File: config.mk
export PLATFORM = asap7
export DESIGN_NAME = lift_ctrl_scan_flat
export DESIGN_NICKNAME = d
export VERILOG_FILES = /design/src/rtl/lift_ctrl_scan_pkg.sv /design/src/rtl/lift_ctrl_scan_if.sv /design/src/rtl/lift_ctrl_scan_timer.sv /design/src/rtl/lift_ctrl_scan.sv /design/src/flat_wrapper.sv
export SDC_FILE = /design/constraint.sdc
export NUM_CORES = 1
export LEC_CHECK = 0
export ABC_CLOCK_PERIOD_IN_PS = 570
export BUFFER_PORTS_ARGS = -buffer_cell BUFx2_ASAP7_75t_R
export CAP_MARGIN = 20
export CORE_MARGIN = 0.75
export CORE_UTILIZATION = 30
export CORNER = TC
export DETAILED_ROUTE_END_ITERATION = 6
export GPL_TIMING_DRIVEN = 0
export PLACE_DENSITY_LB_ADDON = 0.25
export SLEW_MARGIN = 5
export SYNTH_ARGS = -nofsm -noshare
export SYNTH_HDL_FRONTEND = slang
export SYNTH_SLANG_ARGS = --single-unit
File: constraint.sdc
# times in ps, capacitances in fF
create_clock -name clk -period 570 [get_ports clk]
set_clock_uncertainty 15 [all_clocks]
set_input_delay 28.5 -clock clk [delete_from_list [all_inputs] [get_ports clk]]
set_output_delay 28.5 -clock clk [all_outputs]
set_load 10 [all_outputs]
File: src/rtl/lift_ctrl_scan_pkg.sv
// Shared types and constants for the SCAN lift controller.
// State codes are plain 2-bit constants so older netlists can match them.
package lift_pkg;

  typedef enum logic [1:0] {
    IDLE      = 2'd0,
    MOVE_UP   = 2'd1,
    MOVE_DN   = 2'd2,
    DOOR_OPEN = 2'd3
  } state_e;

  localparam logic [1:0] ST_IDLE      = 2'd0;
  localparam logic [1:0] ST_MOVE_UP   = 2'd1;
  localparam logic [1:0] ST_MOVE_DN   = 2'd2;
  localparam logic [1:0] ST_DOOR_OPEN = 2'd3;

  localparam logic DIR_UP = 1'b1;
  localparam logic DIR_DN = 1'b0;

  function automatic int max_int(input int a, input int b);
    return (a > b) ? a : b;
  endfunction

endpackage

File: src/rtl/lift_ctrl_scan_if.sv
// Call inputs and car status outputs between the button decoders and the controller.
// The master side is the decoder/display logic; the slave side is the controller.
interface lift_ctrl_scan_if #(
  parameter int N_FLOORS = 8
) ();
  localparam int FW = (N_FLOORS > 1) ? $clog2(N_FLOORS) : 1;

  logic [N_FLOORS-1:0] hall_req;
  logic [N_FLOORS-1:0] cab_req;
  logic                door_hold;
  logic [FW-1:0]       cur_floor;
  logic                dir_up;
  logic                moving;
  logic                door_open;
  logic                busy;
  logic [N_FLOORS-1:0] pending;

  modport master (
    output hall_req, cab_req, door_hold,
    input  cur_floor, dir_up, moving, door_open, busy, pending
  );

  modport slave (
    input  hall_req, cab_req, door_hold,
    output cur_floor, dir_up, moving, door_open, busy, pending
  );
endinterface

File: src/rtl/lift_ctrl_scan_timer.sv
// Loadable down-counter shared by floor travel timing and door dwell timing.
// Holds at zero until reloaded.
module lift_timer #(
  parameter int TW = 4
) (
  input  logic          clk,
  input  logic          rst,
  input  logic          load_i,
  input  logic [TW-1:0] val_i,
  output logic          zero_o
);

  logic [TW-1:0] cnt_q;

  always_ff @(posedge clk) begin
    if (rst) begin
      cnt_q <= '0;
    end else if (load_i) begin
      cnt_q <= val_i;
    end else if (cnt_q != '0) begin
      cnt_q <= cnt_q - 1'b1;
    end
  end

  assign zero_o = (cnt_q == '0);

endmodule

File: src/rtl/lift_ctrl_scan.sv
// Single-car lift controller: latches hall/cab calls and serves them in SCAN order.
// state        | meaning
// ST_IDLE      | doors closed, parked, choosing the next direction
// ST_MOVE_UP   | travelling up one floor per timer expiry
// ST_MOVE_DN   | travelling down one floor per timer expiry
// ST_DOOR_OPEN | doors open at cur_floor, dwell timer running
module lift_ctrl_scan
  import lift_pkg::*;
#(
  parameter int N_FLOORS   = 8,
  parameter int HOME_FLOOR = 0,
  parameter int TRAVEL_CYC = 16,
  parameter int DOOR_CYC   = 32
) (
  input logic             clk,
  input logic             rst,
  lift_ctrl_scan_if.slave bus
);

  localparam int FW = (N_FLOORS > 1) ? $clog2(N_FLOORS) : 1;
  localparam int TW = $clog2(max_int(TRAVEL_CYC, DOOR_CYC) + 1);

  logic [1:0]          state_q, state_d;
  logic [FW-1:0]       floor_q, floor_d;
  logic                dir_q, dir_d;
  logic [N_FLOORS-1:0] pend_q, pend_d;
  logic [N_FLOORS-1:0] clr;
  logic                ahead_up, ahead_dn;
  logic                beyond_up, beyond_dn;
  logic [FW-1:0]       floor_up, floor_dn;
  logic                tmr_load, tmr_zero;
  logic [TW-1:0]       tmr_val;

  assign floor_up = floor_q + FW'(1);
  assign floor_dn = floor_q - FW'(1);

  // beyond_* is ahead_* seen from the floor the car is about to reach
  always_comb begin
    ahead_up  = 1'b0;
    ahead_dn  = 1'b0;
    beyond_up = 1'b0;
    beyond_dn = 1'b0;
    clr       = '0;
    for (int i = 0; i < N_FLOORS; i++) begin
      if (i > int'(floor_q))     ahead_up  = ahead_up  | pend_q[i];
      if (i < int'(floor_q))     ahead_dn  = ahead_dn  | pend_q[i];
      if (i > int'(floor_q) + 1) beyond_up = beyond_up | pend_q[i];
      if (i + 1 < int'(floor_q)) beyond_dn = beyond_dn | pend_q[i];
      if ((state_q == ST_DOOR_OPEN) && (i == int'(floor_q))) clr[i] = 1'b1;
    end
  end

  always_comb begin
    state_d  = state_q;
    floor_d  = floor_q;
    dir_d    = dir_q;
    tmr_load = 1'b0;
    tmr_val  = '0;
    pend_d   = (pend_q | bus.hall_req | bus.cab_req) & ~clr;

    case (state_q)
      ST_IDLE: begin
        if (pend_q[floor_q]) begin
          state_d  = ST_DOOR_OPEN;
          tmr_load = 1'b1;
          tmr_val  = TW'(DOOR_CYC - 1);
        end else if ((dir_q && ahead_up) || (!ahead_dn && ahead_up)) begin
          state_d  = ST_MOVE_UP;
          dir_d    = DIR_UP;
          tmr_load = 1'b1;
          tmr_val  = TW'(TRAVEL_CYC - 1);
        end else if (ahead_dn) begin
          state_d  = ST_MOVE_DN;
          dir_d    = DIR_DN;
          tmr_load = 1'b1;
          tmr_val  = TW'(TRAVEL_CYC - 1);
        end
      end
      ST_MOVE_UP: begin
        if (tmr_zero) begin
          floor_d = floor_up;
          if (pend_q[floor_up]) begin
            state_d  = ST_DOOR_OPEN;
            tmr_load = 1'b1;
            tmr_val  = TW'(DOOR_CYC - 1);
          end else if (beyond_up) begin
            tmr_load = 1'b1;
            tmr_val  = TW'(TRAVEL_CYC - 1);
          end else begin
            state_d = ST_IDLE;
          end
        end
      end
      ST_MOVE_DN: begin
        if (tmr_zero) begin
          floor_d = floor_dn;
          if (pend_q[floor_dn]) begin
            state_d  = ST_DOOR_OPEN;
            tmr_load = 1'b1;
            tmr_val  = TW'(DOOR_CYC - 1);
          end else if (beyond_dn) begin
            tmr_load = 1'b1;
            tmr_val  = TW'(TRAVEL_CYC - 1);
          end else begin
            state_d = ST_IDLE;
          end
        end
      end
      ST_DOOR_OPEN: begin
        // a fresh call at this floor only extends the dwell
        if (bus.door_hold || bus.hall_req[floor_q] || bus.cab_req[floor_q]) begin
          tmr_load = 1'b1;
          tmr_val  = TW'(DOOR_CYC - 1);
        end else if (tmr_zero) begin
          state_d = ST_IDLE;
        end
      end
      default: state_d = ST_IDLE;
    endcase
  end

  always_ff @(posedge clk) begin
    if (rst) begin
      state_q <= ST_IDLE;
      floor_q <= FW'(HOME_FLOOR);
      dir_q   <= DIR_UP;
      pend_q  <= '0;
    end else begin
      state_q <= state_d;
      floor_q <= floor_d;
      dir_q   <= dir_d;
      pend_q  <= pend_d;
    end
  end

  lift_timer #(.TW(TW)) u_timer (
    .clk    (clk),
    .rst    (rst),
    .load_i (tmr_load),
    .val_i  (tmr_val),
    .zero_o (tmr_zero)
  );

  assign bus.cur_floor = floor_q;
  assign bus.dir_up    = dir_q;
  assign bus.moving    = (state_q == ST_MOVE_UP) || (state_q == ST_MOVE_DN);
  assign bus.door_open = (state_q == ST_DOOR_OPEN);
  assign bus.busy      = (|pend_q) || (state_q != ST_IDLE);
  assign bus.pending   = pend_q;

endmodule

File: src/flat_wrapper.sv
// flat-port wrapper written by rule: the top's interface ports become plain ports
module lift_ctrl_scan_flat import lift_pkg::*;
#(
  parameter int N_FLOORS   = 8,
  parameter int HOME_FLOOR = 0,
  parameter int TRAVEL_CYC = 16,
  parameter int DOOR_CYC   = 32
)
  (clk, rst, bus_hall_req, bus_cab_req, bus_door_hold, bus_cur_floor, bus_dir_up, bus_moving, bus_door_open, bus_busy, bus_pending);
  lift_ctrl_scan_if #(.N_FLOORS(N_FLOORS)) bus_i ();
  input logic clk;
  input logic rst;
  input wire logic [$bits(bus_i.hall_req)-1:0] bus_hall_req;
  input wire logic [$bits(bus_i.cab_req)-1:0] bus_cab_req;
  input wire logic [$bits(bus_i.door_hold)-1:0] bus_door_hold;
  output wire logic [$bits(bus_i.cur_floor)-1:0] bus_cur_floor;
  output wire logic [$bits(bus_i.dir_up)-1:0] bus_dir_up;
  output wire logic [$bits(bus_i.moving)-1:0] bus_moving;
  output wire logic [$bits(bus_i.door_open)-1:0] bus_door_open;
  output wire logic [$bits(bus_i.busy)-1:0] bus_busy;
  output wire logic [$bits(bus_i.pending)-1:0] bus_pending;
  assign bus_i.hall_req = bus_hall_req;
  assign bus_i.cab_req = bus_cab_req;
  assign bus_i.door_hold = bus_door_hold;
  assign bus_cur_floor = bus_i.cur_floor;
  assign bus_dir_up = bus_i.dir_up;
  assign bus_moving = bus_i.moving;
  assign bus_door_open = bus_i.door_open;
  assign bus_busy = bus_i.busy;
  assign bus_pending = bus_i.pending;
  lift_ctrl_scan #(.N_FLOORS(N_FLOORS), .HOME_FLOOR(HOME_FLOOR), .TRAVEL_CYC(TRAVEL_CYC), .DOOR_CYC(DOOR_CYC)) u_core (.clk(clk), .rst(rst), .bus(bus_i));
endmodule
==> results of run 1 <==
-- placed cells by master, fill, tap and decap left out, types with 6 or more instances in the layout --
cell / synthesis / routed
AND2x2: 14 / 14
AND3x1: 10 / 10
AO21x1: 8 / 8
AO221x1: 6 / 6
AOI21x1: 8 / 8
BUFx2: 8 / 48
DFFHQNx1: 20 / 20
INVx1: 24 / 24
NAND2x1: 14 / 14
NOR2x1: 7 / 7
OA211x2: 23 / 23
OA21x2: 10 / 10
OR2x2: 8 / 8
OR3x1: 18 / 18
XNOR2x2: 6 / 6
-- worst paths after layout --
kind,slack [ps],cells after the start,to,from
setup reg to reg,204,9,u_core.u_timer.cnt_q[5],u_core.bus.cur_floor[0]
setup / recovery,148,7,bus_busy,u_core.bus.cur_floor[0]
hold / removal,-0.9,3,u_core.u_timer.cnt_q[1],rst
hold reg to reg,57,2,u_core.u_timer.cnt_q[3],u_core.u_timer.cnt_q[3]
-- worst max-delay path, delay by kind of cell, from the launching register on --
family          cells  cell delay (ps)
simple gates        2               67
flops               1               81
compound gates      2               78
buf+inv             3               97
-- registers in the layout, indices dropped and copies added (netlist names) --
register	flops
u_core.bus.dir_up	1
u_core.state_q	2
u_core.u_timer.cnt_q	6
u_core.bus.cur_floor	3
u_core.bus.pending	8
-- routing by layer --
metal / routed length [um] / up-vias
M6: 0 / 0
M2: 291 / 1238
M5: 17 / 0
M3: 319 / 145
M1: - / 921
M7: 0 / -
M4: 48 / 22
-- report_power, final --
group / switching (mW) / internal [mW]
Clock: 0.0154 / 0.00623
Combinational: 0.0802 / 0.0700
Sequential: 0.00736 / 0.0538
Total: 0.103 / 0.130
-- stage by stage --
stage	setup slack (ps)	instance area, sq um	total power [mW]	hold slack [ps]	cells
floorplan	204	27.3	0.193	34.1	231
global placement	207	31.7	0.213	54.5	334
detailed placement	206	31.7	0.213	54.7	334
CTS	147	32.3	0.234	0.0823	342
global route	135	32.3	0.242	0.203	342
finish	148	32.3	0.233	-0.947	342
-- area by class of cell --
class	count	area share, %
Multi-Input combinational cell	169	57.7
Sequential cell	20	18.1
Timing Repair Buffer	37	8.35
Tap cell	70	6.32
Buffer	16	5.06
Inverter	26	3.66
Clock buffer	3	0.677
Clock inverter	1	0.226
-- logic make-up (layout without fill, tap and decap cells) --
group | count (synthesis) | in the layout | share of synthesized area, %
simple gates | 84 | 84 | 28.3
flops | 20 | 20 | 21.4
xor+xnor | 9 | 9 | 5.29
buf+inv | 42 | 83 | 10.3
compound gates | 76 | 76 | 34.7
==> results.sh, run 1 <==
export IMPL_violations="negative hold slack"
export IMPL_io_pin_count=34
export IMPL_tritoncts="done"
export IMPL_nets=292
export IMPL_drt_iter0_markers=83
export IMPL_cts_hold_buf=4
export IMPL_cts_root_buffer="BUFx2"
export IMPL_max_freq_mhz=2370
export IMPL_drt_pass1_iter_count=4
export IMPL_synth_most_common_cell="INVx1"
export IMPL_slew_limit_headroom_pct=74.8
export IMPL_synth_avg_cell_area_sq_um=0.118
export IMPL_critPathKind="flip-flop to output pin"
export IMPL_crit_fanout=10
export IMPL_cts_setup_buffers=0
export IMPL_cp_start_kind="flip-flop"
export IMPL_synth_net_count=250
export IMPL_m4_usage_pct=1.09
export IMPL_async_flop_share_pct=0
export IMPL_post_cts_resized=0
export IMPL_synth_seq_cells=20
export IMPL_synthesis_area_sq_um=27.3
export IMPL_via_count=2326
export IMPL_cp_data_required_time_ps=527
export IMPL_use_m2_pct=17.2
export IMPL_clk_pin_slew_ps=44
export IMPL_final_util_pct=36.0
export IMPL_area_growth_pct=18.4
export IMPL_power_density_nw_per_um2=7220
export IMPL_n_fill_cell=465
export IMPL_period_share_pct=74.0
export IMPL_p_leak_nw=29.0
export IMPL_worst_pin_slew_ps=80.7
export IMPL_critical_path_arrival_ps=378
export IMPL_yosysTopAreaCell="DFFHQNx1"
export IMPL_viasPerCell=6.80
export IMPL_ys_types=38
export IMPL_ys_seq_area_share_pct=21.4
export IMPL_gp_congestion=0.570
export IMPL_gr_usage_all_layers_pct=6.89
export IMPL_dieWidth_um=11.0
export IMPL_die_h_um=11.0
export IMPL_rsz0062_at_grt="no"
export IMPL_slowest_delay_ps=81
export IMPL_clk_path_buf_depth=2
export IMPL_hp_class="primary input to flip-flop"
export IMPL_multi_input_area_sq_um=18.6
export IMPL_portBuffers=33
export IMPL_max_cap_violations=0
export IMPL_postSynthCellCount=231
export IMPL_synthFlopType="DFFHQNx1"
export IMPL_dp_hpwl_um=518
export IMPL_synth_yosys_warnings=1
export IMPL_post_drt_wl_per_cell_um=1.98
export IMPL_outcome="finished, violations left"
export IMPL_grt_pass1_vias=2147
export IMPL_crit_chain="BUFx2 -> OA211x2 -> OR3x1 -> AO21x2 -> OR3x1 -> BUFx6f -> BUFx2"
export IMPL_die_area_sq_um=122
export IMPL_clk_latency_ps=51
export IMPL_cts_buffers=3
export IMPL_hold_viol=4
export IMPL_core_region_area_sq_um=89.8
export IMPL_detail_route_antenna_nets=0
export IMPL_core_rowCount=35
export IMPL_holdWs_ps=-0.947
export IMPL_fin_crit_ps=422
export IMPL_grt_start_max_net_pins=13
export IMPL_setup_tns_ps=0
export IMPL_ys_top_cells_by_area="DFFHQNx1 21%, OA211x2 9.8%, OR3x1 5.8%, AND2x2 4.5%, NAND2x1 4.5%"
export IMPL_setup_viol=0
export IMPL_maxSlewViolCount=0
export IMPL_wl_um=677
export IMPL_yosysTopAreaCellShare_pct=21.4
export IMPL_grt_pass1_wl_um=1070
export IMPL_drive_gt1_share_pct=48.5
export IMPL_irDropWorstVdd_mv=1.51
export IMPL_initial_utilization_pct=30.4
export IMPL_seq_area_sq_um=5.83
export IMPL_n_antenna_cell=0
export IMPL_synth_common_cells="24 x INVx1, 23 x OA211x2, 20 x DFFHQNx1, 18 x OR3x1"
export IMPL_cp_end_kind="output pin"
export IMPL_grt_util_m3_pct=13.6
export IMPL_grt_ovfl_total=0
export IMPL_cp_slowest_cell="DFFHQNx1"
export IMPL_drc_errors=0
export IMPL_busiest_layer="M2"
export IMPL_clock_sinks=20
export IMPL_cts_htree_levels=1
Note: power is estimated with default switching activity, not from simulation.
==> run 2: changes to the inputs <==
- ABC_CLOCK_PERIOD_IN_PS: 570 -> 410
- clock period: 570 -> 410 ps (I/O delays scaled with it)
==> results.sh, run 2 (synthesis gave the netlist of run 1 again) <==
export IMPL_gp_congestion=0.570
export IMPL_power_density_nw_per_um2=9880
export IMPL_setup_viol=0
export IMPL_worst_pin_slew_ps=76.2
export IMPL_combPwrFrac_pct=65.0
export IMPL_setup_tns_ps=0
export IMPL_detail_route_antenna_nets=0
export IMPL_max_freq_mhz=2510
export IMPL_drive_gt1_share_pct=50.9
export IMPL_dp_hpwl_um=518
export IMPL_rrSetupSlack_ps=49
export IMPL_cts_htree_levels=1
export IMPL_via_count=2419
export IMPL_holdWs_ps=3.54
export IMPL_portBuffers=33
export IMPL_p_clk_share_pct=9.2
export IMPL_drc_errors=0
export IMPL_critPathKind="flip-flop to output pin"
export IMPL_final_cell_mix="56 x BUFx2, 24 x INVx1, 23 x OA211x2"
export IMPL_cp_data_required_time_ps=375
export IMPL_period_share_pct=97.3
export IMPL_hold_viol=0
export IMPL_final_common_cell="BUFx2"
export IMPL_p_leak_nw=30.4
export IMPL_irDropWorstVdd_mv=2.08
export IMPL_clk_path_buf_depth=2
export IMPL_io_pin_count=34
export IMPL_rsz0062_at_grt="no"
export IMPL_min_path_cells=3
export IMPL_core_region_area_sq_um=89.8
export IMPL_max_cap_violations=0
export IMPL_slew_limit_headroom_pct=76.2
export IMPL_clk_pin_slew_ps=41
export IMPL_largest_reg_flops=8
export IMPL_grt_pass1_vias=2192
export IMPL_nets=303
export IMPL_grt_ovfl_total=0
export IMPL_initial_utilization_pct=30.4
export IMPL_clock_sinks=20
export IMPL_maxSlewViolCount=0
export IMPL_grt_pass1_wl_um=1080
export IMPL_clk_latency_ps=50
export IMPL_sw_frac_of_total_pct=43.9
export IMPL_rr_worst_depth=10
export IMPL_cts_buffers=3
export IMPL_fin_crit_ps=399
export IMPL_cp_start_kind="flip-flop"
export IMPL_tritoncts="done"
export IMPL_core_rowCount=35
export IMPL_n_antenna_cell=0
export IMPL_dieWidth_um=11.0
export IMPL_final_util_pct=37.0
export IMPL_critical_path_arrival_ps=363
export IMPL_drt_pass1_iter_count=2
export IMPL_grt_start_max_net_pins=13
export IMPL_die_area_sq_um=122
export IMPL_p_switching_uw=144
export IMPL_cts_root_buffer="BUFx2"
export IMPL_crit_fanout=10
export IMPL_outcome="complete, no violations"
export IMPL_drt_iter0_markers=78
export IMPL_seqPwrFrac_pct=25.9
export IMPL_gr_usage_all_layers_pct=6.94
export IMPL_p_int_uw=184
export IMPL_viasPerCell=6.85
export IMPL_post_drt_wl_per_cell_um=1.94
export IMPL_cp_end_kind="output pin"
export IMPL_hp_class="primary input to flip-flop"
export IMPL_area_growth_pct=21.8
export IMPL_die_h_um=11.0
export IMPL_wl_um=685
-- run 2: cell types whose count changed in the layout (fill, tap and decap cells not counted), sizes merged --
cell	before	now
BUF	56	67
-- run 2: worst max-delay path, stage by stage (launching register included) --
cell and delay [ps]:
DFFHQNx1 61, BUFx6f 24, BUFx12f 20, NAND2x1 11, OA211x2 38, OR3x1 34
AO21x2 34, OR3x1 33, BUFx6f 20, BUFx2 34
-- run 2: path summary, 6_finish.rpt --
kind | start | to
worst max-delay path | u_core.bus.cur_floor[1] | bus_busy
worst min-delay path | bus_cab_req[2] | u_core.bus.pending[2]
worst max register to register | u_core.bus.cur_floor[0] | u_core.u_timer.cnt_q[5]
worst min register to register | u_core.u_timer.cnt_q[3] | u_core.u_timer.cnt_q[3]
-- run 2: layout make-up --
type	count	area, sq um
timing repair buffer	48	3.59
clock buffer	3	0.219
sequential	20	5.85
clock inverter	1	0.0729
inverter	26	1.18
fill	471	56.6
multi-input combinational	169	18.6
buffer	16	1.65
tap	70	2.04
-- run 2: per-layer routing --
metal | global-route usage [%] | wire length (um)
M7 | 0 | 0
M6 | 0 | 0
M5 | 1.44 | 17
M4 | 1.09 | 48
M3 | 13.9 | 324
M2 | 17.1 | 295
-- run 2: stage by stage --
stage          power [mW]  area [sq um]  std cells  setup WS, ps
5_1_grt             0.341          33.2        353          1.93
4_1_cts             0.328          33.1        352          4.28
3_3_place_gp        0.296          31.7        334          47.1
3_5_place_dp        0.296          31.7        334          45.9
2_1_floorplan       0.268          27.3        231          44.4
6_report            0.328          33.2        353          11.3
-- run 2: repair_timing --
action / 4_1_cts / 5_1_grt
endpoints found under the setup margin: 1 / 1
setup buffers: 1 / 1
hold buffers: 13 / 0
hold endpoints to repair: 10 / 0
gates resized for setup: 1 / 1
-- run 2: power by group through the flow --
stage,registers (mW),logic [mW],clock network [mW]
6_report,0.0848,0.213,0.0301
3_3_place_gp,0.0879,0.208,0
3_5_place_dp,0.0878,0.208,0
5_1_grt,0.0860,0.223,0.0323
4_1_cts,0.0850,0.213,0.0304
2_1_floorplan,0.0862,0.182,0
